$ cat config.mk
export PLATFORM = asap7
export DESIGN_NAME = mem_access_ctrl
export DESIGN_NICKNAME = d
export VERILOG_FILES = /design/src/rtl/mem_access_ctrl.sv
export SDC_FILE = /design/constraint.sdc
export NUM_CORES = 1
export LEC_CHECK = 0
export BUFFER_PORTS_ARGS = -buffer_cell BUFx2_ASAP7_75t_R
export CAP_MARGIN = 20
export CORE_MARGIN = 1
export CORE_UTILIZATION = 50
export CORNER = WC
export CTS_BUF_LIST = BUFx8_ASAP7_75t_R
export CTS_CLUSTER_DIAMETER = 40
export CTS_CLUSTER_SIZE = 16
export DETAILED_ROUTE_END_ITERATION = 8
export PLACE_DENSITY = 0.83
export RECOVER_POWER = 50
export REMOVE_ABC_BUFFERS = 1
export SLEW_MARGIN = 20
export SYNTH_ARGS = -nofsm -noshare
export SYNTH_HDL_FRONTEND = slang
export SYNTH_SLANG_ARGS = --single-unit
$ cat constraint.sdc
# times in ps, capacitances in fF
create_clock -name clk -period 1130 [get_ports clk]
set_input_delay 226 -clock clk [delete_from_list [all_inputs] [get_ports clk]]
set_output_delay 226 -clock clk [all_outputs]
set_load 1 [all_outputs]
$ cat src/rtl/mem_access_ctrl.sv
// mem_access_ctrl: single-outstanding load/store controller between issue and an SRAM-like data bus
module mem_access_ctrl #(
  parameter int PREG_W = 6,
  parameter int ADDR_W = 32
) (
  input  logic              clk,
  input  logic              resetn,
  input  logic              flush,
  input  logic              mem_issued,
  input  logic              op_store,
  input  logic [1:0]        op_size,
  input  logic              op_unsigned,
  input  logic [ADDR_W-1:0] op_addr,
  input  logic [31:0]       op_wdata,
  input  logic [PREG_W-1:0] op_preg,
  output logic              wait_mem,
  output logic              data_req,
  output logic              data_wr,
  output logic [1:0]        data_size,
  output logic [ADDR_W-1:0] data_addr,
  output logic [31:0]       data_wdata,
  input  logic              data_addr_ok,
  input  logic              data_data_ok,
  input  logic [31:0]       data_rdata,
  output logic              commit_valid,
  output logic              commit_store,
  output logic [PREG_W-1:0] commit_preg,
  output logic [31:0]       commit_data
);
  typedef enum logic [1:0] {IDLE, REQ, WAIT, DRAIN} state_t;
  state_t state, state_nx;
  logic              c_store, c_unsigned, complete;
  logic [1:0]        c_size;
  logic [ADDR_W-1:0] c_addr;
  logic [31:0]       c_wdata, sh, ld_data;
  logic [PREG_W-1:0] c_preg;
  always_comb begin
    state_nx = state;
    complete = 1'b0;
    case (state)
      IDLE: state_nx = (mem_issued && !flush) ? REQ : IDLE;
      REQ: begin
        complete = data_addr_ok && data_data_ok && !flush;
        state_nx = !data_addr_ok ? (flush ? IDLE : REQ) : data_data_ok ? IDLE : flush ? DRAIN : WAIT;
      end
      WAIT: begin
        complete = data_data_ok && !flush;
        state_nx = data_data_ok ? IDLE : flush ? DRAIN : WAIT;
      end
      default: state_nx = data_data_ok ? IDLE : DRAIN;
    endcase
  end
  assign wait_mem   = state != IDLE;
  assign data_req   = state == REQ;
  assign data_wr    = c_store;
  assign data_size  = c_size;
  assign data_addr  = c_addr;
  assign data_wdata = c_size == 2'd0 ? {4{c_wdata[7:0]}} : c_size == 2'd1 ? {2{c_wdata[15:0]}} : c_wdata;
  // Byte/half lanes are selected by shifting the addressed lane down to bit 0
  assign sh      = data_rdata >> {c_addr[1:0], 3'b000};
  assign ld_data = c_size == 2'd0 ? {{24{!c_unsigned && sh[7]}}, sh[7:0]} :
                   c_size == 2'd1 ? {{16{!c_unsigned && sh[15]}}, sh[15:0]} : data_rdata;
  always_ff @(posedge clk or negedge resetn) begin
    if (!resetn) begin
      state        <= IDLE;
      c_store      <= 1'b0;
      c_unsigned   <= 1'b0;
      c_size       <= '0;
      c_addr       <= '0;
      c_wdata      <= '0;
      c_preg       <= '0;
      commit_valid <= 1'b0;
      commit_store <= 1'b0;
      commit_preg  <= '0;
      commit_data  <= '0;
    end else begin
      state        <= state_nx;
      commit_valid <= complete;
      if (state == IDLE && mem_issued && !flush) begin
        c_store    <= op_store;
        c_unsigned <= op_unsigned;
        c_size     <= op_size;
        c_addr     <= op_addr;
        c_wdata    <= op_wdata;
        c_preg     <= op_preg;
      end
      if (complete) begin
        commit_store <= c_store;
        commit_preg  <= c_preg;
        commit_data  <= c_store ? 32'd0 : ld_data;
      end
    end
  end
endmodule

**Yosys cells after proc, flatten, opt, wreduce, memory -nomap -nowiden**

Cells that the tools add are included.

- Register bits after elaboration: 116
- Input bits: 112

- Eq/ne operators: 3
- Shift operators: 1
- Muxes and demuxes: 13
- Reduce and logical (&&, ||, !) cells: 13

Operators by type and width:

| cell | number |
|---|---|
| 2-to-1 mux 32 bit | 5 |
| right shift 32 x 5 -> 16 bit | 1 |
| logical AND 1 bit | 8 |
| 2-to-1 mux 2 bit | 3 |
| case mux 2 bit (3 select lines) | 1 |
| == test 2 x 1 -> 1 bit (second input constant) | 2 |
| zero test 2 bit | 2 |
| 2-to-1 mux 1 bit | 3 |
| == test 2 bit (second input constant) | 1 |
| zero test 1 bit | 2 |
| case mux 1 bit (2 select lines) | 1 |
| nonzero test 2 bit | 1 |

**Logic depth before layout (Yosys ltp)**

Gate-level depths: netlist of run 1.

- Word-level depth: 5
- Gate-level depth with buffers: 8
- Mapped depth without buffers: 7

**Worst setup path before layout of run 1**

No wires, ideal clock.

- Kind: reg-to-output
- Start: reg c_size[0] (netlist: data_size[0])
- End: out data_wdata[30]
- Data arrival time: 350.8 ps
- Slack: 553.2 ps
- Stages on the path, launching flop included: 7
- Path buffers: 2
- Cells stage by stage: DFFASRHQNx1 -> INVx1 -> BUFx2 -> BUFx2 -> NAND2x1 -> OA211x2 -> AO21x1

- Cells in the longest elaborated chain, start to end: 3
- Elaborated cells between the ends (all ways): 4
- Those cells by class: 1 x eq/ne; 2 x mux; 1 x reduce/logical

RTL lines:

| item | RTL line | source |
|---|---|---|
| start: declaration | 33 | `logic [1:0] c_size;` |
| start signal: assignment | 82 | `c_size <= op_size;` |
| == test 2 x 1 -> 1 bit | 58 | `assign data_wdata = c_size == 2'd0 ? {4{c_wdata[7:0]}} : c_size == 2'd1 ? {2{c_wdata[15:0]}} : c_wdata;` |
| 2-to-1 mux 32 bit | 58 |  |
| 2-to-1 mux 32 bit * | 58 |  |
| end: declaration | 21 | `output logic [31:0] data_wdata,` |

Mark *: on every way between the ends. The rest lies on a longest branch, timed or not.

**Worst setup path in the final report of run 1**

- Start: reg c_size[1] (netlist: data_size[1])
- End: out data_wdata[16]

The elaborated chain is that of the path after synthesis.

==> results of run 1 <==
==> synthesized netlist by cell type, types with 8 or more instances <==
master / instances
DFFASRHQNx1: 116
AO21x1: 100
INVx1: 93
NOR2x1: 76
BUFx2: 50
NAND2x1: 34
AND2x2: 33
OA21x2: 32
AO22x2: 30
AO32x1: 17
AO211x2: 10
AO221x1: 8
AO31x2: 8
OA211x2: 8
==> critical path, delay by kind of cell (launching register included) <==
kind	cells	cell delay [ps]
AOI/OAI and AO/OA	1	40
and+or+nand+nor	1	53
DFF	1	147
buffers and inverters	3	247
==> metal layers <==
| layer | part of all wire | vias to the layer above | track usage |
|---|---|---|---|
| M6 | 0 | 0 | 0 |
| M1 | - | 2622 | - |
| M3 | 0.43 | 592 | 0.184 |
| M5 | 0.045 | 0 | 0.0386 |
| M7 | 0 | - | 0 |
| M2 | 0.36 | 3738 | 0.239 |
| M4 | 0.16 | 107 | 0.0711 |
==> per-stage QoR <==
stage          area (sq um)  hold slack, ps  utilization  worst slack [ps]  power [W]
5_1_grt                 117             105        0.655               286   0.000464
3_3_place_gp            112             103        0.626               419   0.000354
6_report                117             103        0.655               314   0.000447
3_5_place_dp            112             103        0.626               413   0.000356
4_1_cts                 116             103        0.651               314   0.000447
2_1_floorplan          92.2             104            -              -105   0.000295
==> how the worst min path moves through the flow <==
| stage | startpoint | to | slack [ps] | cells past startpoint |
|---|---|---|---|---|
| 6_report | c_preg[0]$_DFFE_PN0P_ | commit_preg[0]$_DFFE_PN0P_ | 103 | 2 |
| 5_1_grt | commit_data[7]$_DFFE_PN0P_ | commit_data[7]$_DFFE_PN0P_ | 105 | 2 |
| 4_1_cts | commit_data[19]$_DFFE_PN0P_ | commit_data[19]$_DFFE_PN0P_ | 103 | 2 |
| 3_5_place_dp | commit_data[19]$_DFFE_PN0P_ | commit_data[19]$_DFFE_PN0P_ | 103 | 2 |
| 3_3_place_gp | commit_data[23]$_DFFE_PN0P_ | commit_data[23]$_DFFE_PN0P_ | 103 | 2 |
| 2_1_floorplan | c_preg[0]$_DFFE_PN0P_ | commit_preg[0]$_DFFE_PN0P_ | 104 | 2 |
==> final cells by class <==
type / count / area (sq um) / area share
Clock buffer: 20 / 3.50 / 0.0299
Clock inverter: 12 / 0.962 / 0.00823
Inverter: 95 / 4.27 / 0.0365
Multi-Input combinational cell: 371 / 38.9 / 0.333
Sequential cell: 116 / 44.0 / 0.376
Tap cell: 98 / 2.86 / 0.0244
Tie cell: 116 / 5.07 / 0.0434
Timing Repair Buffer: 234 / 17.4 / 0.149
==> flip-flops by register name (all words and copies together), names as in the netlist <==
| signal | flops |
|---|---|
| c_wdata | 32 |
| commit_data | 32 |
| data_addr | 32 |
| c_preg | 6 |
| commit_preg | 6 |
| data_size | 2 |
| state | 2 |
| c_unsigned | 1 |
| commit_store | 1 |
| commit_valid | 1 |
| data_wr | 1 |
==> power by group through the flow <==
stage | Sequential, W | Combinational, W | Clock (W)
2_1_floorplan | 0.000157 | 0.000138 | 0
3_3_place_gp | 0.000156 | 0.000197 | 0
3_5_place_dp | 0.000157 | 0.000199 | 0
4_1_cts | 0.000156 | 0.000200 | 0.0000910
5_1_grt | 0.000157 | 0.000212 | 0.0000947
6_report | 0.000156 | 0.000201 | 0.0000903
==> kinds of logic (layout without fill, tap and decap cells) <==
family / after synthesis / in the layout
AOI/OAI and AO/OA: 219 / 219
and+or+nand+nor: 152 / 152
buffers and inverters: 151 / 361
DFF: 116 / 116
other: 1 / 116
==> metrics.md, run 1 <==
| Metric | Value |
|---|---|
| Drt initial violations | `194` |
| Unrepaired setup endpoints after global routing | `no` |
| Die height | `15.6 um` |
| Total setup buffers inserted after CTS | `0` |
| CP Class | `flop to primary output` |
| Clk slew on worst S/H paths | `23 ps` |
| Final Critical Period | `816 ps` |
| GP Congestion | `0.577` |
| Number of vias per cell | `6.65` |
| Die W | `15.6 um` |
| Pleak | `1070 nW` |
| Flop pwr share | `0.348` |
| Setup TNS | `0 ps` |
| Clk root buf | `BUFx8` |
| CTS tree | `built` |
| Post-synthesis simple-gate area fraction | `0.146` |
| Detailed Place HPWL | `1.54 mm` |
| Post-synth ARST share | `1.00` |
| Worst min path class | `flop to flop` |
| Placed Cells | `1024` |
| Crit-path most repeated cell | `BUFx2` |
| Worst Max-Slew Pin Slew | `301 ps` |
| Post-synth top area cell | `DFFASRHQNx1` |
| Reg2Reg Launch Point | `state[1]$_DFF_PN0_` |
| Htree depth | `4` |
| Filler instances | `986` |
| Beginning of the critical path | `data_size[1]$_DFFE_PN0P_` |
| Row cnt | `49` |
| Critical path launch point type | `flop` |
| Number of remaining DRC errors | `0` |
| Post-Syn Area | `91.9 sq um` |
| Arr. time, crit path | `590 ps` |
| Post-cts sizing count | `0` |
| Setup slack, reg-to-reg | `551 ps` |
| Die ar. | `242 sq um` |
| Pint | `0.000293 W` |
| Status | `finished clean` |
| Syn-to-layout area delta | `27.2%` |
| Power density cells | `3820 mW/mm^2` |
| Nature of the critical path endpoint | `primary output` |
| Boundary Pins | `221` |
| Total core area | `179 sq um` |
| Netlist cell types | `28` |
| Ys flop type | `DFFASRHQNx1` |
| Final number of hold-violating endpoints | `0` |
| M4 wire len | `345 um` |
| M3 Wirelength | `921 um` |
| First-pass GRT wire length | `3.31 mm` |
| Peak Freq | `1230 MHz` |
| Antenna-violating nets left | `0` |
| Initial Util | `0.515` |
| #FFs+latches synth | `116` |
| Maximum vdd drop | `1.40 mV` |
| Leading cell types in the layout, fill and taps excluded | `BUFx2 (231), DFFASRHQNx1 (116), TIEHIx1 (116)` |
| Worst path required time | `904 ps` |
| WL M2 | `757 um` |
| CTS Sinks | `116` |
| Largest net degree at the start of global routing | `86` |
| Syn Inst Count | `639` |
| Slew HR | `0.0594` |
| Clock share of power | `0.202` |
| Worst Skew | `5.23 ps` |
| Clock Tree Buf Depth | `2` |
| Period utilization | `0.722` |
| CP Max Fanout | `57` |
| Fin nets | `1063` |
| Worst r2r path cells | `5` |
| GR Util All Layers | `0.107` |
| Vias in the first global route | `6564` |
| Commonest non-fill, non-tap cell in the layout | `BUFx2` |
| Mapped Avg Cell Area | `0.144 sq um` |
| Final WL | `2.12 mm` |
| Crit Reg-Reg Endpoint | `data_wr$_DFFE_PN0P_` |
| Setup violators final | `0` |
| Sw Ratio | `0.341` |
| Num CTS Buffers | `17` |
| Critical path's slowest cell | `DFFASRHQNx1` |
| Psw | `0.000152 W` |
| Fraction of layout cells with a size suffix above 1 | `0.408` |
| Pins Over Slew Limit | `0` |
| First-pass detailed-route iteration total | `5` |
| Area contributors post-synth | `DFFASRHQNx1 (48%), AO21x1 (9.5%), NOR2x1 (7.2%), AO22x2 (4.8%), INVx1 (4.4%)` |
| Largest family of logic cells by synthesized area | `compound AO/OA/AOI/OAI gates` |
| Compound-gate portion of the synthesized area | `0.277` |
| Number of I/O port buffers | `220` |
| Sequential area share after synthesis | `0.479` |
| Largest stage delay, worst path | `147 ps` |
| Combinational group share of total power | `0.450` |
| Grt total ovfl | `0` |
| Yosys top cell area share | `0.479` |
| ANT cells | `0` |
| Max cap viols | `0` |
| Vias | `7059` |
| Cells along the critical path | `BUFx2 -> INVx3 -> NAND2x1 -> OA21x2 -> BUFx2` |
| Hold_buf cts | `0` |
| Worst-Skew Late Latency | `88 ps` |
| Routed WL per cell | `2.00 um` |
| Worst setup endpoint | `data_wdata[16]` |
| Post-synthesis xor/xnor area fraction | `0` |
| Warnings, synthesis | `1` |
| Post-synthesis adder-cell area fraction | `0` |
| Finished Layout Cells | `1062` |
No activity file was read; power rests on OpenSTA's default activity.
==> run 2, diff against run 1 <==
==> constraint.sdc (replaced) <==
# times in ps, capacitances in fF
create_clock -name clk -period 770 [get_ports clk]
set_input_delay 154 -clock clk [delete_from_list [all_inputs] [get_ports clk]]
set_output_delay 154 -clock clk [all_outputs]
set_load 1 [all_outputs]
==> run 2 against run 1 <==
Combinational power grew 47%. Clock-buffer cell count fell by 3. Clock skew is 0.20 ps higher. Clock power rose by 48%.
==> metrics.md, run 2 (synthesis results as in run 1) <==
| Metric | Value |
|---|---|
| Finished Layout Cells | `1064` |
| Worst Max-Slew Pin Slew | `278 ps` |
| Power density cells | `5560 mW/mm^2` |
| Arr. time, crit path | `486 ps` |
| Total setup buffers inserted after CTS | `0` |
| Design area | `118 sq um` |
| Antenna-violating nets left | `0` |
| Vias in the first global route | `6480` |
| Drt initial violations | `178` |
| Fraction of layout cells with a size suffix above 1 | `0.406` |
| Slew HR | `0.133` |
| Worst path required time | `616 ps` |
| Placed Cells | `1028` |
| Final Critical Period | `640 ps` |
| Worst min path class | `input port to async pin` |
| Commonest non-fill, non-tap cell in the layout | `BUFx2` |
| Die W | `15.6 um` |
| Setup slack, reg-to-reg | `190 ps` |
| Grt total ovfl | `0` |
| Total core area | `179 sq um` |
| Number of vias per cell | `6.62` |
| Num CTS Buffers | `17` |
| Final WL | `2.08 mm` |
| Post-cts sizing count | `0` |
| CTS Sinks | `116` |
| Initial Util | `0.515` |
| CTS tree | `built` |
| GR Util All Layers | `0.104` |
| Dpl cell area | `112 sq um` |
| Maximum vdd drop | `1.87 mV` |
| Clk slew on worst S/H paths | `24 ps` |
| Die height | `15.6 um` |
| Number of I/O port buffers | `220` |
| Fin nets | `1065` |
| Pins Over Slew Limit | `0` |
| Routed WL per cell | `1.95 um` |
| Critical path launch point type | `flop` |
| ANT cells | `0` |
| Worst-Skew Late Latency | `89 ps` |
| Unrepaired setup endpoints after global routing | `no` |
| Number of remaining DRC errors | `0` |
| Vias | `7039` |
| CP Max Fanout | `16` |
| Peak Freq | `1560 MHz` |
| Detailed Place HPWL | `1.52 mm` |
| Syn-to-layout area delta | `28.3%` |
| Largest net degree at the start of global routing | `78` |
| Max cap viols | `0` |
| Clock Tree Buf Depth | `2` |
| Boundary Pins | `221` |
| Filler instances | `966` |
| Hold_buf cts | `0` |
| Clk root buf | `BUFx8` |
| Setup TNS | `0 ps` |
| CP Class | `flop to primary output` |
| Final number of hold-violating endpoints | `0` |
| Leading cell types in the layout, fill and taps excluded | `BUFx2 (230), DFFASRHQNx1 (116), TIEHIx1 (116)` |
| Period utilization | `0.831` |
| Row cnt | `49` |
| First-pass detailed-route iteration total | `4` |
| Nature of the critical path endpoint | `primary output` |
| Pleak | `1060 nW` |
| GP Congestion | `0.572` |
| Status | `finished clean` |
| Setup violators final | `0` |
| Worst Skew | `5.43 ps` |
| Die ar. | `242 sq um` |
| Htree depth | `4` |
| First-pass GRT wire length | `3.23 mm` |
-- run 2: cell types whose count changed in the layout (fill, tap and decap cells not counted), sizes merged --
| cell | before | now |
|---|---|---|
| CKINVDC | 0 | 5 |
| INV | 107 | 105 |
| BUF | 254 | 253 |
-- run 2: final cells by class --
class                           instances  area, sq um  share of cell area
Tie cell                              116         5.07              0.0430
Inverter                               95         4.18              0.0355
Tap cell                               98         2.86              0.0242
Multi-Input combinational cell        371         38.9               0.330
Clock buffer                           17         2.97              0.0252
Clock inverter                         15         2.51              0.0213
Timing Repair Buffer                  236         17.4               0.148
Sequential cell                       116         44.0               0.373
-- run 2: final timing paths --
kind                                           from                          end  cells after the start
min in group clk                       data_data_ok           state[1]$_DFF_PN0_                      2
max                        data_size[1]$_DFFE_PN0P_                data_wdata[8]                      4
min                                          resetn    data_addr[16]$_DFFE_PN0P_                      1
min reg2reg                   c_preg[0]$_DFFE_PN0P_   commit_preg[0]$_DFFE_PN0P_                      2
max reg2reg                      state[0]$_DFF_PN0_  commit_data[23]$_DFFE_PN0P_                      7
max in group asynchronous                    resetn      c_wdata[21]$_DFFE_PN0P_                      3
-- run 2: routing by layer --
layer  wire, um  global-route usage  share of wire
M3          916               0.186           0.44
M5          105              0.0390          0.051
M2          711               0.229           0.34
M6            0                   0              0
M4          342              0.0648           0.16
M7            0                   0              0
-- run 2: stage by stage --
stage	utilization	worst slack, ps	power, W	hold WS [ps]
2_1_floorplan	-	-393	0.000432	104
3_3_place_gp	0.627	218	0.000518	103
3_5_place_dp	0.628	211	0.000522	103
4_1_cts	0.659	123	0.000656	73.4
5_1_grt	0.660	106	0.000679	58.7
6_report	0.660	130	0.000655	63.6
-- run 2: report_power, final --
group,leakage [nW],internal [W],switching [W]
Clock,80.4,0.0000675,0.0000662
Combinational,717,0.000160,0.000134
Sequential,262,0.000196,0.0000298
-- run 2: critical path, cell delays in order, from the launching register on --
cell and delay, ps:
DFFASRHQNx1 145, NAND2x1 145, NAND2x1 32, OA21x2 37
BUFx2 33
==> run 3, diff against run 2 <==
==> constraint.sdc (replaced) <==
# times in ps, capacitances in fF
create_clock -name clk -period 650 [get_ports clk]
set_input_delay 130 -clock clk [delete_from_list [all_inputs] [get_ports clk]]
set_output_delay 130 -clock clk [all_outputs]
set_load 1 [all_outputs]
==> run 3 against run 2 <==
Final cell count about the same. Non-clock buffer count decreased by 1. Via count grew 0.16%. Setup slack lost 110 ps. Highest routed layer unchanged.
==> metrics.md, run 3 (synthesis results as in run 1) <==
| Metric | Value |
|---|---|
| Initial Util | `0.515` |
| Row cnt | `49` |
| Power density cells | `6550 mW/mm^2` |
| Unrepaired setup endpoints after global routing | `no` |
| Clk root buf | `BUFx8` |
| Worst min path class | `input port to async pin` |
| Layout Utilization | `0.652` |
| Final number of hold-violating endpoints | `0` |
| Fraction of layout cells with a size suffix above 1 | `0.403` |
| First-pass GRT wire length | `3.25 mm` |
| Maximum vdd drop | `2.21 mV` |
| Clock share of power | `0.192` |
| Hold_buf cts | `0` |
| GR Util All Layers | `0.104` |
| Num CTS Buffers | `17` |
| GP Congestion | `0.590` |
| Fin nets | `1064` |
| Crit path buf inv count | `1` |
| Worst Max-Slew Pin Slew | `262 ps` |
| Worst path required time | `520 ps` |
| Worst-Skew Late Latency | `87 ps` |
| Crit-path most repeated cell | `NAND2x1` |
| Worst hold slack | `45.2 ps` |
| Routed WL per cell | `1.98 um` |
| Status | `finished clean` |
| Drt initial violations | `229` |
| Number of remaining DRC errors | `0` |
| Die W | `15.6 um` |
| Clock Tree Buf Depth | `2` |
| Max cap viols | `0` |
| Design area | `116 sq um` |
| Psw | `0.000264 W` |
| Final Critical Period | `625 ps` |
| Flop pwr share | `0.353` |
| First-pass detailed-route iteration total | `4` |
| Pins Over Slew Limit | `0` |
| Leading cell types in the layout, fill and taps excluded | `BUFx2 (231), DFFASRHQNx1 (116), TIEHIx1 (116)` |
| CP Max Fanout | `16` |
| Nature of the critical path endpoint | `primary output` |
| Largest net degree at the start of global routing | `87` |
| Number of I/O port buffers | `220` |
| Placed Cells | `1029` |
| Critical path's slowest cell | `NAND2x1` |
| Vias | `7050` |
| ANT cells | `0` |
| Total setup buffers inserted after CTS | `0` |
| Boundary Pins | `221` |
| Post-cts sizing count | `0` |
| Total core area | `179 sq um` |
| Combinational group share of total power | `0.455` |
| Sw Ratio | `0.346` |
| Die ar. | `242 sq um` |
| Vias in the first global route | `6535` |
| Largest stage delay, worst path | `151 ps` |
| Cells along the critical path | `NAND2x1 -> NAND2x1 -> OA21x2 -> BUFx2` |
| Setup violators final | `0` |
| Detailed Place HPWL | `1.55 mm` |
| Commonest non-fill, non-tap cell in the layout | `BUFx2` |
| Clk slew on worst S/H paths | `22 ps` |
| CTS Sinks | `116` |
| Critical path launch point type | `flop` |
| Worst Skew | `5.32 ps` |
| Pint | `0.000498 W` |
| Antenna-violating nets left | `0` |
| Grt total ovfl | `0` |
| Dpl cell area | `112 sq um` |
| Finished Layout Cells | `1063` |
| Die height | `15.6 um` |
| Final WL | `2.10 mm` |
| Peak Freq | `1600 MHz` |
| CTS tree | `built` |
| CP Class | `flop to primary output` |
| Htree depth | `4` |
| Arr. time, crit path | `495 ps` |
| Top Family by Delay on Critical Path | `simple AND/OR/NAND/NOR gates` |
| Number of vias per cell | `6.63` |
| Period utilization | `0.962` |
| Slew HR | `0.182` |
| Pleak | `1050 nW` |
| Syn-to-layout area delta | `26.7%` |
run 3: worst paths after layout:
| check | end | cells after the start | from | slack [ps] |
|---|---|---|---|---|
| setup reg to reg | commit_data[2]$_DFFE_PN0P_ | 7 | state[0]$_DFF_PN0_ | 69 |
| max in group asynchronous | data_wr$_DFFE_PN0P_ | 3 | resetn | 238 |
| min in group clk | state[1]$_DFF_PN0_ | 2 | data_data_ok | 55 |
| hold reg to reg | commit_preg[2]$_DFFE_PN0P_ | 2 | c_preg[2]$_DFFE_PN0P_ | 102 |
| setup / recovery | data_wdata[12] | 4 | data_size[1]$_DFFE_PN0P_ | 25 |
| hold / removal | data_addr[10]$_DFFE_PN0P_ | 1 | resetn | 45 |
run 3: cell type report:
type | count | area, sq um
Clock buffer | 17 | 2.97
Inverter | 95 | 4.20
Tie cell | 116 | 5.07
Sequential cell | 116 | 44.0
Tap cell | 98 | 2.86
Timing Repair Buffer | 235 | 17.3
Multi-Input combinational cell | 371 | 38.9
Clock inverter | 15 | 1.14
Fill cell | 929 | 62.2
run 3: power groups by stage:
| stage | logic, W | clock network, W | registers [W] |
|---|---|---|---|
| global placement | 0.000344 | 0 | 0.000271 |
| global route | 0.000365 | 0.000154 | 0.000273 |
| finish | 0.000347 | 0.000147 | 0.000269 |
| detailed placement | 0.000347 | 0 | 0.000272 |
| CTS | 0.000349 | 0.000148 | 0.000269 |
| floorplan | 0.000239 | 0 | 0.000272 |
run 3: routing by layer:
| metal | vias up | GRT usage | routed length, um |
|---|---|---|---|
| M1 | 2624 | - | - |
| M2 | 3759 | 0.226 | 727 |
| M3 | 563 | 0.187 | 918 |
| M4 | 104 | 0.0689 | 360 |
| M5 | 0 | 0.0341 | 96 |
| M6 | 0 | 0 | 0 |
| M7 | - | 0 | 0 |
run 3: per-stage QoR:
stage / TNS (ps) / total power, W / setup WS, ps
floorplan: -36486 / 0.000512 / -489
global placement: 0 / 0.000615 / 131
detailed placement: 0 / 0.000619 / 118
CTS: 0 / 0.000766 / 18.9
global route: 0 / 0.000791 / 1.41
finish: 0 / 0.000763 / 24.7
